[src/rtl/sum_nb_seq_if.sv]
// Operand/result bundle for the sequential adder/subtractor.
// The master side supplies the request and operands; the slave side returns the status and result.
interface sum_nb_seq_if #(
    parameter int WIDTH = 8
);
    logic             start;
    logic             sub;
    logic [WIDTH-1:0] xi;
    logic [WIDTH-1:0] yi;
    logic             busy;
    logic             done;
    logic [WIDTH-1:0] zi;
    logic             co;
    logic             ov;

    modport master (
        output start, sub, xi, yi,
        input  busy, done, zi, co, ov
    );

    modport slave (
        input  start, sub, xi, yi,
        output busy, done, zi, co, ov
    );
endinterface

[src/rtl/sum_nb_seq.sv]
// Digit-serial adder/subtractor: works through DIGIT bits per clock, LSB first,
// and publishes the sum, carry and signed overflow together with a one-cycle done pulse.
module sum_nb_seq #(
    parameter int WIDTH = 8,
    parameter int DIGIT = 1
) (
    input  logic        clk,
    input  logic        rst,
    sum_nb_seq_if.slave bus
);
    localparam int STEPS = WIDTH / DIGIT;
    localparam int CW    = (STEPS > 1) ? $clog2(STEPS) : 1;

    typedef enum logic [1:0] {IDLE, RUN, DONE} state_t;

    state_t           state;
    state_t           state_next;
    logic [WIDTH-1:0] a_reg;
    logic [WIDTH-1:0] b_reg;
    logic [WIDTH-1:0] sum_reg;
    logic [WIDTH-1:0] sum_next;
    logic [WIDTH-1:0] zi_reg;
    logic             carry;
    logic             co_reg;
    logic             ov_reg;
    logic [CW-1:0]    cnt;
    logic [DIGIT:0]   digit_sum;
    logic             take;
    logic             last_step;
    logic             msb_cin;

    always_comb begin
        take      = bus.start && ((state == IDLE) || (state == DONE));
        last_step = (state == RUN) && (cnt == CW'(STEPS - 1));
        digit_sum = {1'b0, a_reg[DIGIT-1:0]} + {1'b0, b_reg[DIGIT-1:0]} + {{DIGIT{1'b0}}, carry};
        // On the final step this digit holds the MSB, so a^b^s recovers the carry into it.
        msb_cin   = a_reg[DIGIT-1] ^ b_reg[DIGIT-1] ^ digit_sum[DIGIT-1];
    end

    // New digits enter the sum register from the top so the LSB digit lands at bit 0 after all steps.
    if (WIDTH > DIGIT) begin : g_shift
        assign sum_next = {digit_sum[DIGIT-1:0], sum_reg[WIDTH-1:DIGIT]};
    end else begin : g_whole
        assign sum_next = digit_sum[DIGIT-1:0];
    end

    always_ff @(posedge clk) begin
        if (rst) begin
            state <= IDLE;
        end else begin
            state <= state_next;
        end
    end

    always_comb begin
        state_next = state;
        case (state)
            IDLE:    if (bus.start) state_next = RUN;
            RUN:     if (last_step) state_next = DONE;
            DONE:    state_next = bus.start ? RUN : IDLE;
            default: state_next = IDLE;
        endcase
    end

    always_comb begin
        bus.busy = (state == RUN);
        bus.done = (state == DONE);
        bus.zi   = zi_reg;
        bus.co   = co_reg;
        bus.ov   = ov_reg;
    end

    // Subtraction reuses the adder as A + ~B + 1, so co reads as not-borrow.
    always_ff @(posedge clk) begin
        if (rst) begin
            a_reg   <= '0;
            b_reg   <= '0;
            sum_reg <= '0;
            carry   <= 1'b0;
            cnt     <= '0;
            zi_reg  <= '0;
            co_reg  <= 1'b0;
            ov_reg  <= 1'b0;
        end else if (take) begin
            a_reg <= bus.xi;
            b_reg <= bus.sub ? ~bus.yi : bus.yi;
            carry <= bus.sub;
            cnt   <= '0;
        end else if (state == RUN) begin
            a_reg   <= a_reg >> DIGIT;
            b_reg   <= b_reg >> DIGIT;
            carry   <= digit_sum[DIGIT];
            sum_reg <= sum_next;
            cnt     <= cnt + CW'(1);
            if (last_step) begin
                zi_reg <= sum_next;
                co_reg <= digit_sum[DIGIT];
                ov_reg <= msb_cin ^ digit_sum[DIGIT];
            end
        end
    end
endmodule

[src/flat_wrapper.sv]
// flat-port wrapper written by rule: the top's interface ports become plain ports
module sum_nb_seq_flat 
#(
    parameter int WIDTH = 8,
    parameter int DIGIT = 1
)
  (clk, rst, bus_start, bus_sub, bus_xi, bus_yi, bus_busy, bus_done, bus_zi, bus_co, bus_ov);
  sum_nb_seq_if #(.WIDTH(WIDTH)) bus_i ();
  input  logic clk;
  input  logic rst;
  input wire logic [$bits(bus_i.start)-1:0] bus_start;
  input wire logic [$bits(bus_i.sub)-1:0] bus_sub;
  input wire logic [$bits(bus_i.xi)-1:0] bus_xi;
  input wire logic [$bits(bus_i.yi)-1:0] bus_yi;
  output wire logic [$bits(bus_i.busy)-1:0] bus_busy;
  output wire logic [$bits(bus_i.done)-1:0] bus_done;
  output wire logic [$bits(bus_i.zi)-1:0] bus_zi;
  output wire logic [$bits(bus_i.co)-1:0] bus_co;
  output wire logic [$bits(bus_i.ov)-1:0] bus_ov;
  assign bus_i.start = bus_start;
  assign bus_i.sub = bus_sub;
  assign bus_i.xi = bus_xi;
  assign bus_i.yi = bus_yi;
  assign bus_busy = bus_i.busy;
  assign bus_done = bus_i.done;
  assign bus_zi = bus_i.zi;
  assign bus_co = bus_i.co;
  assign bus_ov = bus_i.ov;
  sum_nb_seq #(.WIDTH(WIDTH), .DIGIT(DIGIT)) u_core (.clk(clk), .rst(rst), .bus(bus_i));
endmodule
[config.mk]
export PLATFORM = ihp-sg13g2
export DESIGN_NAME = sum_nb_seq_flat
export DESIGN_NICKNAME = d
export VERILOG_FILES = /design/src/rtl/sum_nb_seq_if.sv /design/src/rtl/sum_nb_seq.sv /design/src/flat_wrapper.sv
export SDC_FILE = /design/constraint.sdc
export NUM_CORES = 1
export LEC_CHECK = 0
export BUFFER_PORTS_ARGS = -buffer_cell sg13g2_buf_2
export CAP_MARGIN = 20
export CORE_UTILIZATION = 41
export CTS_CLUSTER_DIAMETER = 30
export DETAILED_ROUTE_END_ITERATION = 10
export PLACE_DENSITY = 0.74
export SYNTH_ARGS = -nofsm -noshare
export SYNTH_HDL_FRONTEND = slang
export SYNTH_SLANG_ARGS = --single-unit
[constraint.sdc]
create_clock -name clk -period 0.81 [get_ports clk]
set_input_delay 0.162 -clock clk [delete_from_list [all_inputs] [get_ports clk]]
set_output_delay 0.162 -clock clk [all_outputs]
set_load 0.05 [all_outputs]
# Word-level counts from Yosys, hierarchy flattened
# Cells that the tools add are included.
[totals]
reg_bits = 40
input_bits = 20
out_inout_bits = 12
wordCells = 42
[op_classes]
n_addsub = 3
eq_ne = 5
n_mux = 11
bitwise = 5
reduce_logical = 9
[op_table]
columns = ["op", "count"]
rows = [
  ["2-to-1 mux 8 bit", 5],
  ["inverter 8 bit", 1],
  ["case mux 2 bit (3 select lines)", 1],
  ["2-to-1 mux 2 bit", 2],
  ["AND reduction 2 bit", 2],
  ["adder 3 x 1 -> 3 bit, second input constant", 1],
  ["equality test 3 bit, second input constant", 1],
  ["2-to-1 mux 1 bit", 3],
  ["AND reduction 3 bit", 1],
  ["bitwise XOR 1 bit", 3],
  ["adder 1 x 1 -> 2 bit", 1],
  ["adder 2 x 1 -> 2 bit", 1],
  ["equality test 2 x 1 -> 1 bit, second input constant", 1],
  ["equality test 2 bit, second input constant", 1],
  ["logical AND 1 bit", 2],
  ["logical NOT 2 bit", 1],
  ["inequality test 2 x 1 -> 1 bit, second input constant", 1],
  ["inequality test 2 bit, second input constant", 1],
  ["nonzero test 2 bit", 1],
  ["OR reduction 2 bit", 1],
  ["logical OR 1 bit", 1],
  ["inverter 1 bit", 1],
]

# Depth between registers and ports, before layout
# Gate-level depths: netlist of the first run.
[depth]
word_depth = 5
mapped_depth = 6
ltp_nobuf = 5

# Worst setup path after synthesis of the first run
# OpenSTA, ideal clock, no wires.
[synth_timing]
kind = "register to register"
start = "register u_core.cnt[0]"
end = "register u_core.co_reg (netlist: u_core.bus.co)"
setup_ns = 0.129
arrival_ns = 0.666
path_slack_ns = 0.015
path_stages_with_launch = 6
n_path_buf = 1
path_cell_list = "dfrbpq_1 > nand3_1 > or2_1 > buf_4 > nand2_2 > a21oi_2"
[synth_between]
elab_chain_len = 3
[synth_lines]
columns = ["element", "line", "rtl"]
rows = [
  ["from (decl)", "sum_nb_seq.sv:26", "logic [CW-1:0] cnt;"],
  ["from (signal assigned)", "sum_nb_seq.sv:94", "cnt <= cnt + CW'(1);"],
  ["equality test 3 bit", "sum_nb_seq.sv:34", "last_step = (state == RUN) && (cnt == CW'(STEPS - 1));"],
  ["logical AND 1 bit", "sum_nb_seq.sv:34", ""],
  ["AND reduction 3 bit (no line)", "n/a", ""],
  ["to (signal assigned)", "sum_nb_seq.sv:97", "co_reg <= digit_sum[DIGIT];"],
  ["to (decl)", "sum_nb_seq.sv:24", "logic co_reg;"],
]
# No other way between the ends.
# A chain may end at the register's enable or synchronous reset.

# Worst setup path in the final report of the first run
[layout_timing]
start = "register u_core.state[1]"
end = "register u_core.zi_reg[3] (netlist: u_core.bus.zi[3])"
[layout_between]
elab_chain_len = 5
[layout_lines]
columns = ["element", "line", "rtl"]
rows = [
  ["from (decl)", "sum_nb_seq.sv:16", "state_t state;"],
  ["from (signal assigned)", "sum_nb_seq.sv:51", "state <= state_next;"],
  ["equality test 2 bit or logical NOT 2 bit (tied branches)", "sum_nb_seq.sv:33", "take = bus.start && ((state == IDLE) || (state == DONE));"],
  ["logical OR 1 bit", "sum_nb_seq.sv:33", ""],
  ["logical AND 1 bit", "sum_nb_seq.sv:33", ""],
  ["inverter 1 bit (no line)", "n/a", ""],
  ["AND reduction 3 bit (no line) (*)", "n/a", ""],
  ["to (signal assigned)", "sum_nb_seq.sv:96", "zi_reg <= sum_next;"],
  ["to (decl)", "sum_nb_seq.sv:22", "logic [WIDTH-1:0] zi_reg;"],
]
# Every way passes the cells marked *; elsewhere a longest branch is shown, timed or not.

==> results.md, run 1 <==
- Yosys reg bits: 39
- Syn_area_per_cell: 17.9 um^2
- IO buf count: 31
- TritonRoute pass-1 iters: 4
- Required @ worst endpoint: 900 ps
- Status: finished, violations left
- IO Pins: 32
- Layout area overhead: 38.0%
- P_int: 3.38 mW
- Layout cell share with drive strength beyond 1: 36.8%
- Leak: 251 nW
- Max-fanout violation count: 0
- Die H: 128 um
- ANT cells: 0
- Min-delay worst type: primary input to register
- DRC: 0
- Worst Skew: 7.62 ps
- Sequential share of power: 67.4%
- Vias in the first global route: 1623
- Violated checks: setup timing
- Critical Path Start Type: register
- Clk pwr share: 20.1%
- Antenna violations before repair: 0
- Post-Place Cells: 288
- Worst-path fanout max: 7
- Clock Sinks: 39
- Tcrit/Tclk final: 118%
- Worst path cell trace: nand2b_2 > buf_8 > nor2_2 > buf_4 > nand2_1 > a21oi_2
- Most used DFF post-synth: dfrbpq_1
- Max Clock Freq: 1.05 GHz
- Num CTS Buffers: 9
- Synthesis Warnings: 1
- NetSw: 685 uW
- Syn Inst Count: 196
- Pre-CTS setup slack: -73.5 ps
- Chip Width: 128 um
- Area post-placement: 0.00429 mm^2
- Worst Hold Margin: 106 ps
- Finished Cell Area: 0.00484 mm^2
- Sw frac: 16.8%
- Initial core utilization: 42.0%
- Area share of the largest cell type after synthesis: 54.4%
- Sum Neg Setup Slack: -3450 ps
- Via Count: 1557
- Slew Limit Fails: 0
- Pin count of the biggest net entering global routing: 9
- First-pass GRT wire length: 9650 um
- Maximum vdd drop: 8.92 mV
- Worst Setup Slack, final: -144 ps
- Clk root buf: buf_4
- Logic pwr share: 12.5%
- Clock transition at the registers of the reported paths: 40 ps
- Wire per inst: 21.2 um
- Critical-path top delay cell: dfrbpq_1
- RSZ-0062 raised after global routing: true
- Slew margin rel.: 91.6%
- Delay of the slowest critical-path stage: 180 ps
- Post-Layout Cell Count: 304
- Setup violations, final: 41
- Nets: 325
- Hold-fix buffers, CTS: 0
- Most area-hungry cell type in the Yosys netlist: dfrbpq_1
- Synth area leaders: dfrbpq_1, nand2_1, a21oi_1, nor2_1, xor2_1
- Worst-Margin Slew: 211 ps
- Synth unique cells: 27
- Sequential fraction of the synthesis area: 54.4%
- Core area: 0.00836 mm^2
- Final Wtd Congestion: 0.485
- Die area: 0.0163 mm^2
- Crit path DAT: 1050 ps
- CP Class: register to register
- Post-route minimum period: 954 ps
- Clock Path Buffers: 2
- Antenna Violating Nets Remaining: 0
- CTS tree: done
- 1st-iter DRT viols: 100
- CP Capture Type: register
- Total power: 4.07 mW
- Util after Layout: 57.9%
- Pwr dens: 840 mW/mm^2
- Synth cell count leaders: dfrbpq_1, nand2_1, nor2_1, a21oi_1, xor2_1
- Rows: 24
- Most instantiated library cell after synthesis: dfrbpq_1
- Skew-Pair Late Insertion Delay: 220 ps
- Tapcell count: 0
- Vias per cell: 5.12
- Final wirelength: 6450 um
- Final hold violation count: 0
- Post-Syn Area: 0.00351 mm^2
- DP HPWL: 4630 um
- GRT Total Usage: 5.43%
- CTS H-tree lvls: 3
- Gr ovfl total: 0
- Max-cap check violation count: 0
[worst max-delay path: cells and delay by family (launching register included)]
family	cells	cell delay (ps)
compound gates	1	90
buf+inv	2	230
flops	1	180
simple gates	3	320
[logic make-up after synthesis]
| logic type | Yosys count | synth area share, % |
|---|---|---|
| AO/OA/AOI/OAI | 37 | 11.6 |
| XOR/XNOR | 13 | 5.38 |
| buffers and inverters | 13 | 4.60 |
| flip-flops | 39 | 54.4 |
| multiplexers | 5 | 2.58 |
| other | 1 | 0.207 |
| AND/OR/NAND/NOR | 88 | 21.2 |
[layout by cell type (no fill, tap or decap), types with 2 or more instances in the layout]
master / instances
a21oi_1: 12
a21oi_2: 15
a22oi_1: 9
buf_1: 19
buf_16: 5
buf_2: 37
buf_4: 11
buf_8: 9
dfrbpq_1: 38
mux2_1: 5
nand2_1: 26
nand2_2: 17
nand2b_1: 2
nand3_1: 2
nor2_1: 17
nor2_2: 6
nor2b_1: 2
nor3_1: 6
nor3_2: 5
nor4_2: 2
tiehi: 39
xnor2_1: 3
xor2_1: 10
[path summary, 6_finish.rpt]
kind	start	end	slack [ps]	cells after the start
setup reg to reg	u_core.state[1]$_SDFFE_PP0P_	u_core.bus.zi[3]$_SDFFE_PP0P_	-140	6
setup / recovery	u_core.state[1]$_SDFFE_PP0P_	u_core.bus.zi[3]$_SDFFE_PP0P_	-140	6
hold / removal	bus_xi[7]	u_core.a_reg[7]$_SDFFE_PP0P_	110	3
hold reg to reg	u_core.b_reg[4]$_SDFFE_PP0P_	u_core.b_reg[4]$_SDFFE_PP0P_	300	2
[final cells by class]
class / instances / area [um^2]
clock buffers: 9 / 131
fillers: 453 / 3520
clock inverters: 1 / 5.44
flip-flops and latches: 39 / 1910
tie cells: 39 / 283
repair buffers: 72 / 942
multi-input cells: 143 / 1550
inverters: 1 / 18.1
[repair_timing]
item / in CTS / in global routing
setup endpoints to repair: 33 / 41
resized for setup: 30 / 22
pin swaps: 19 / 8
setup buffers: 4 / 3
[layer usage]
layer	track usage [%]	vias up	wire (um)
Metal5	0	-	0
Metal4	0	0	106
Metal2	14.9	676	3820
Metal1	-	863	-
Metal3	7.74	18	2530
[power groups by stage]
stage          Clock, mW  Combinational (mW)  Sequential (mW)
2_1_floorplan          0               0.243             2.76
3_3_place_gp           0               0.364             2.76
3_5_place_dp           0               0.374             2.77
4_1_cts            0.848               0.442             2.74
5_1_grt            0.926               0.553             2.75
6_report           0.816               0.510             2.74
Note: power is estimated with default switching activity, not from simulation.
==> inputs of run 2 (changes only) <==
Settings changed: CORE_ASPECT_RATIO set to 0.7, CTS_BUF_LIST set to sg13g2_buf_4.
==> run 2 against run 1 <==
  * Sequential power about the same
  * Worst setup slack better by 47 ps
  * Clock power grew 4.8%
  * Cell area grew 0.67%
  * Highest routed layer is now Metal5
  * Die area rose by 0.63%
  * The flow still finishes with violations (setup timing)
  * Clock skew fell by 1.6 ps
  * Register-to-register slack improved by 50 ps
==> results.md, run 2 (synthesis gave the netlist of run 1 again) <==
- First-pass GRT wire length: 10100 um
- RSZ-0062 raised after global routing: true
- Most frequent cells in the layout: buf_2, tiehi, dfrbpq_1
- Clk root buf: buf_4
- Wire per inst: 20.3 um
- Clock transition at the registers of the reported paths: 40 ps
- Violated checks: setup timing
- Metal2 Use GR: 13.7%
- Chip Width: 146 um
- GRT Total Usage: 5.65%
- Tcrit/Tclk final: 112%
- Rows: 20
- CP Capture Type: register
- Util after Layout: 58.7%
- Antenna Violating Nets Remaining: 0
- DRC: 0
- Antenna violations before repair: 0
- Tapcell count: 0
- Worst setup path start: u_core.cnt[2]$_SDFFE_PP0P_
- Worst-path fanout max: 6
- Area post-placement: 0.00434 mm^2
- Setup violations, final: 40
- Nets: 332
- CTS H-tree lvls: 3
- Skew-Pair Late Insertion Delay: 230 ps
- Clock Sinks: 39
- Worst-Margin Slew: 233 ps
- Post-Place Cells: 291
- Pin count of the biggest net entering global routing: 9
- Vias per cell: 5.15
- Layout area overhead: 38.9%
- CP Class: register to register
- Final Wtd Congestion: 0.489
- Post-Layout Cell Count: 311
- Max-fanout violation count: 0
- Leak: 246 nW
- Worst Skew: 6.01 ps
- Hold-fix buffers, CTS: 0
- Slew Limit Fails: 0
- Worst r2r src: u_core.cnt[2]$_SDFFE_PP0P_
- Final wirelength: 6330 um
- DP HPWL: 4480 um
- Required @ worst endpoint: 920 ps
- TritonRoute pass-1 iters: 4
- 1st-iter DRT viols: 49
- Pwr dens: 840 mW/mm^2
- Die H: 112 um
- Min-Delay Startpoint: bus_xi[7]
- Critical Path Start Type: register
- Most used routing layer: Metal2
- Total power: 4.10 mW
- Worst Hold Margin: 96.4 ps
- Finished Cell Area: 0.00488 mm^2
- Crit path DAT: 1020 ps
- Commonest non-fill, non-tap cell in the layout: buf_2
- Clock Path Buffers: 2
- Sequential cell area: 0.00191 mm^2
- Max-cap check violation count: 0
- Metal4 Use GR: 0%
- Min-delay worst type: primary input to register
- Post-route minimum period: 907 ps
- Slew margin rel.: 90.7%
- IO buf count: 31
- Maximum vdd drop: 8.49 mV
- Core area: 0.00831 mm^2
- Die area: 0.0164 mm^2
- Fillers: 454
- Status: finished, violations left
- Vias in the first global route: 1669
- Num CTS Buffers: 9
- Initial core utilization: 42.2%
- Metal3 GRT Util: 9.46%
- CTS tree: done
- Layout cell share with drive strength beyond 1: 39.2%
- Via Count: 1602
- Final hold violation count: 0
- Area of the multi-input gates: 0.00153 mm^2
- ANT cells: 0
- IO Pins: 32
- Gr ovfl total: 0
- Max Clock Freq: 1.10 GHz
- Worst Setup Slack, final: -96.8 ps
run 2: cell count changes in the layout (fill, tap and decap cells not counted), sizes merged:
cell,before,now
buf,81,88
run 2: worst max-delay path, stage by stage, from the launching register on:
cell and delay (ps):
dfrbpq_2 190, nand3_1 130, buf_2 120, nor2_2 110
buf_8 110, nand2_1 70, a21oi_2 60
run 2: per-layer routing:
| metal | vias up | wire (um) |
|---|---|---|
| Metal1 | 876 | - |
| Metal2 | 700 | 3330 |
| Metal3 | 24 | 2920 |
| Metal4 | 2 | 73 |
| Metal5 | - | 3 |
run 2: path summary, 6_finish.rpt:
kind	endpoint	slack, ps	cells after the start
worst max register to register	u_core.bus.zi[4]$_SDFFE_PP0P_	-100	6
worst min register to register	u_core.bus.zi[6]$_SDFFE_PP0P_	300	2
worst min-delay path	u_core.a_reg[7]$_SDFFE_PP0P_	100	3
worst max-delay path	u_core.bus.zi[4]$_SDFFE_PP0P_	-100	6
run 2: stage by stage:
| stage | TNS, ps | setup slack (ps) |
|---|---|---|
| 4_1_cts | -2640 | -109 |
| 3_5_place_dp | -1090 | -74.1 |
| 5_1_grt | -4960 | -170 |
| 6_report | -2490 | -96.8 |
| 2_1_floorplan | 0 | 15.2 |
| 3_3_place_gp | -325 | -26.8 |
run 2: final cells by class:
cell class,count,area share (%)
Timing Repair Buffer,79,20.4
Clock buffer,9,2.68
Sequential cell,39,39.2
Multi-Input combinational cell,143,31.4
Clock inverter,1,0.112
Tie cell,39,5.80
Inverter,1,0.372
run 2: power breakdown:
part	total, mW	switching, mW	internal (mW)
clock	0.855	0.444	0.411
sequential	2.74	0.0344	2.70
combinational	0.506	0.237	0.268
total	4.10	0.716	3.38
run 2: what timing repair did:
item	in CTS	in global routing
pin swaps	8	10
resized for setup	26	26
gates cloned	0	0
setup buffers	4	6
hold endpoints to repair	0	0
endpoints found under the setup margin	39	41
==> inputs of run 3 (changes only) <==
Settings changed: CTS_CLUSTER_SIZE set to 4, PLACE_DENSITY 0.74 to 0.72.
Clock period 0.81 ns to 1 ns, I/O delays scaled along.
==> run 3 against run 2 <==
  * The flow now finishes without violations
  * Total power decreased by 22%
  * Final cell count decreased by 7.1%
  * Clock power decreased by 21%
  * Count of clock-buffer cells in the layout unchanged
==> results.md, run 3 (synthesis gave the netlist of run 1 again) <==
- Pwr dens: 725 mW/mm^2
- Layout area overhead: 25.7%
- Finished Cell Area: 0.00441 mm^2
- FF-to-FF End: u_core.bus.zi[6]$_SDFFE_PP0P_
- Max-cap check violation count: 0
- Util after Layout: 53.1%
- Clk root buf: buf_4
- Core area: 0.00831 mm^2
- Antenna Violating Nets Remaining: 0
- Slew margin rel.: 91.2%
- Worst setup path start: u_core.state[1]$_SDFFE_PP0P_
- GRT Total Usage: 5.02%
- ANT cells: 0
- Clock Sinks: 39
- Worst r2r src: u_core.state[1]$_SDFFE_PP0P_
- TritonRoute pass-1 iters: 4
- Vias per cell: 5.15
- Critical Path Start Type: register
- Skew-Pair Late Insertion Delay: 230 ps
- Fillers: 479
- Maximum vdd drop: 7.02 mV
- Nets: 310
- Clock transition at the registers of the reported paths: 40 ps
- Final hold violation count: 0
- Cell family with most CP delay: simple AND/OR/NAND/NOR gates
- Hold path depth: 3
- Gr ovfl total: 0
- CP Capture Type: register
- Die H: 112 um
- Crit path DAT: 1050 ps
- Required @ worst endpoint: 1100 ps
- Hold-fix buffers, CTS: 0
- Critical Path Stages: 6
- Clock Path Buffers: 2
- Critical path endpoint: u_core.bus.zi[6]$_SDFFE_PP0P_
- Final wirelength: 5600 um
- Final Wtd Congestion: 0.480
- IO Pins: 32
- Tapcell count: 0
- Reg2reg path depth: 6
- CP Class: register to register
- Critical-path top delay cell: dfrbpq_1
- Delay of the slowest critical-path stage: 180 ps
- Sum Neg Setup Slack: 0 ps
- DRC: 0
- Max Clock Freq: 1.06 GHz
- Pin count of the biggest net entering global routing: 9
- Most frequent cells in the layout: buf_2, tiehi, dfrbpq_1
- Tcrit/Tclk final: 94.8%
- Num CTS Buffers: 9
- Post-Place Cells: 273
- Post-Layout Cell Count: 289
- Worst Skew: 3.52 ps
- Rows: 20
- CTS H-tree lvls: 3
- Min-delay worst type: primary input to register
- Worst path cell trace: nand2b_2 > buf_4 > or2_1 > buf_2 > nand2_2 > a21oi_2
- DP HPWL: 4260 um
- WP buf/inv: 2
- Post-route minimum period: 948 ps
- Via Count: 1489
- Vias in the first global route: 1550
- Status: finished, final reports clean
- Leak: 264 nW
- Layout cell share with drive strength beyond 1: 28.4%
- IO buf count: 31
- Area post-placement: 0.00414 mm^2
- 1st-iter DRT viols: 54
- CTS tree: done
- Chip Width: 146 um
- R2R Setup Slk: 50 ps
- Setup violations, final: 0
- Die area: 0.0164 mm^2
- Worst-Margin Slew: 221 ps
- Max-fanout violation count: 0
- Total power: 3.20 mW
- Initial core utilization: 42.2%
- Worst-path fanout max: 7
- Antenna violations before repair: 0
- Slew Limit Fails: 0
- First-pass GRT wire length: 9040 um
- Wire per inst: 19.4 um
==> run 3: report_power, final <==
| part | internal (mW) | total (mW) | switching (mW) |
|---|---|---|---|
| sequential | 2.19 | 2.22 | 0.0298 |
| combinational | 0.148 | 0.304 | 0.155 |
| clock | 0.332 | 0.674 | 0.342 |
| total | 2.67 | 3.20 | 0.527 |
==> run 3: layer usage <==
layer | GRT usage (%) | wire (um)
Metal2 | 12.0 | 2960
Metal5 | 0 | 0
Metal4 | 0 | 35
Metal3 | 8.57 | 2600
==> run 3: worst min-delay path by stage <==
stage                                 start  slack (ps)                      endpoint
6_report                          bus_xi[7]         140  u_core.a_reg[7]$_SDFFE_PP0P_
5_1_grt                           bus_xi[1]         140  u_core.a_reg[1]$_SDFFE_PP0P_
4_1_cts                           bus_xi[7]         130  u_core.a_reg[7]$_SDFFE_PP0P_
3_5_place_dp   u_core.b_reg[5]$_SDFFE_PP0P_         290  u_core.b_reg[5]$_SDFFE_PP0P_
3_3_place_gp   u_core.b_reg[6]$_SDFFE_PP0P_         290  u_core.b_reg[6]$_SDFFE_PP0P_
2_1_floorplan  u_core.a_reg[7]$_SDFFE_PP0P_         270  u_core.a_reg[7]$_SDFFE_PP0P_
==> run 3: cell type report <==
class	instances	area, um^2	area share, %
clock inverter	1	5.44	0.123
inverter	1	18.1	0.411
sequential	39	1910	43.3
clock buffer	9	131	2.96
multi-input combinational	143	1430	32.4
tie	39	283	6.41
timing repair buffer	57	631	14.3
==> run 3: what timing repair did <==
action / 4_1_cts / 5_1_grt
gates resized for setup: 7 / 5
endpoints found under the setup margin: 1 / 11
pin swaps: 0 / 0
setup buffers: 1 / 5
==> run 3: worst reg2reg max path: cells and delay by family (launching register included) <==
kind	cells	stage delay, ps
buffers and inverters	2	250
DFF	1	180
AOI/OAI and AO/OA	1	50
and+or+nand+nor	3	350
==> run 3: metrics by stage <==
step,hold slack (ps),setup WS [ps]
2_1_floorplan,273,205
3_3_place_gp,287,65.2
3_5_place_dp,289,18.1
4_1_cts,133,12.0
5_1_grt,136,-5.40
6_report,144,52.4
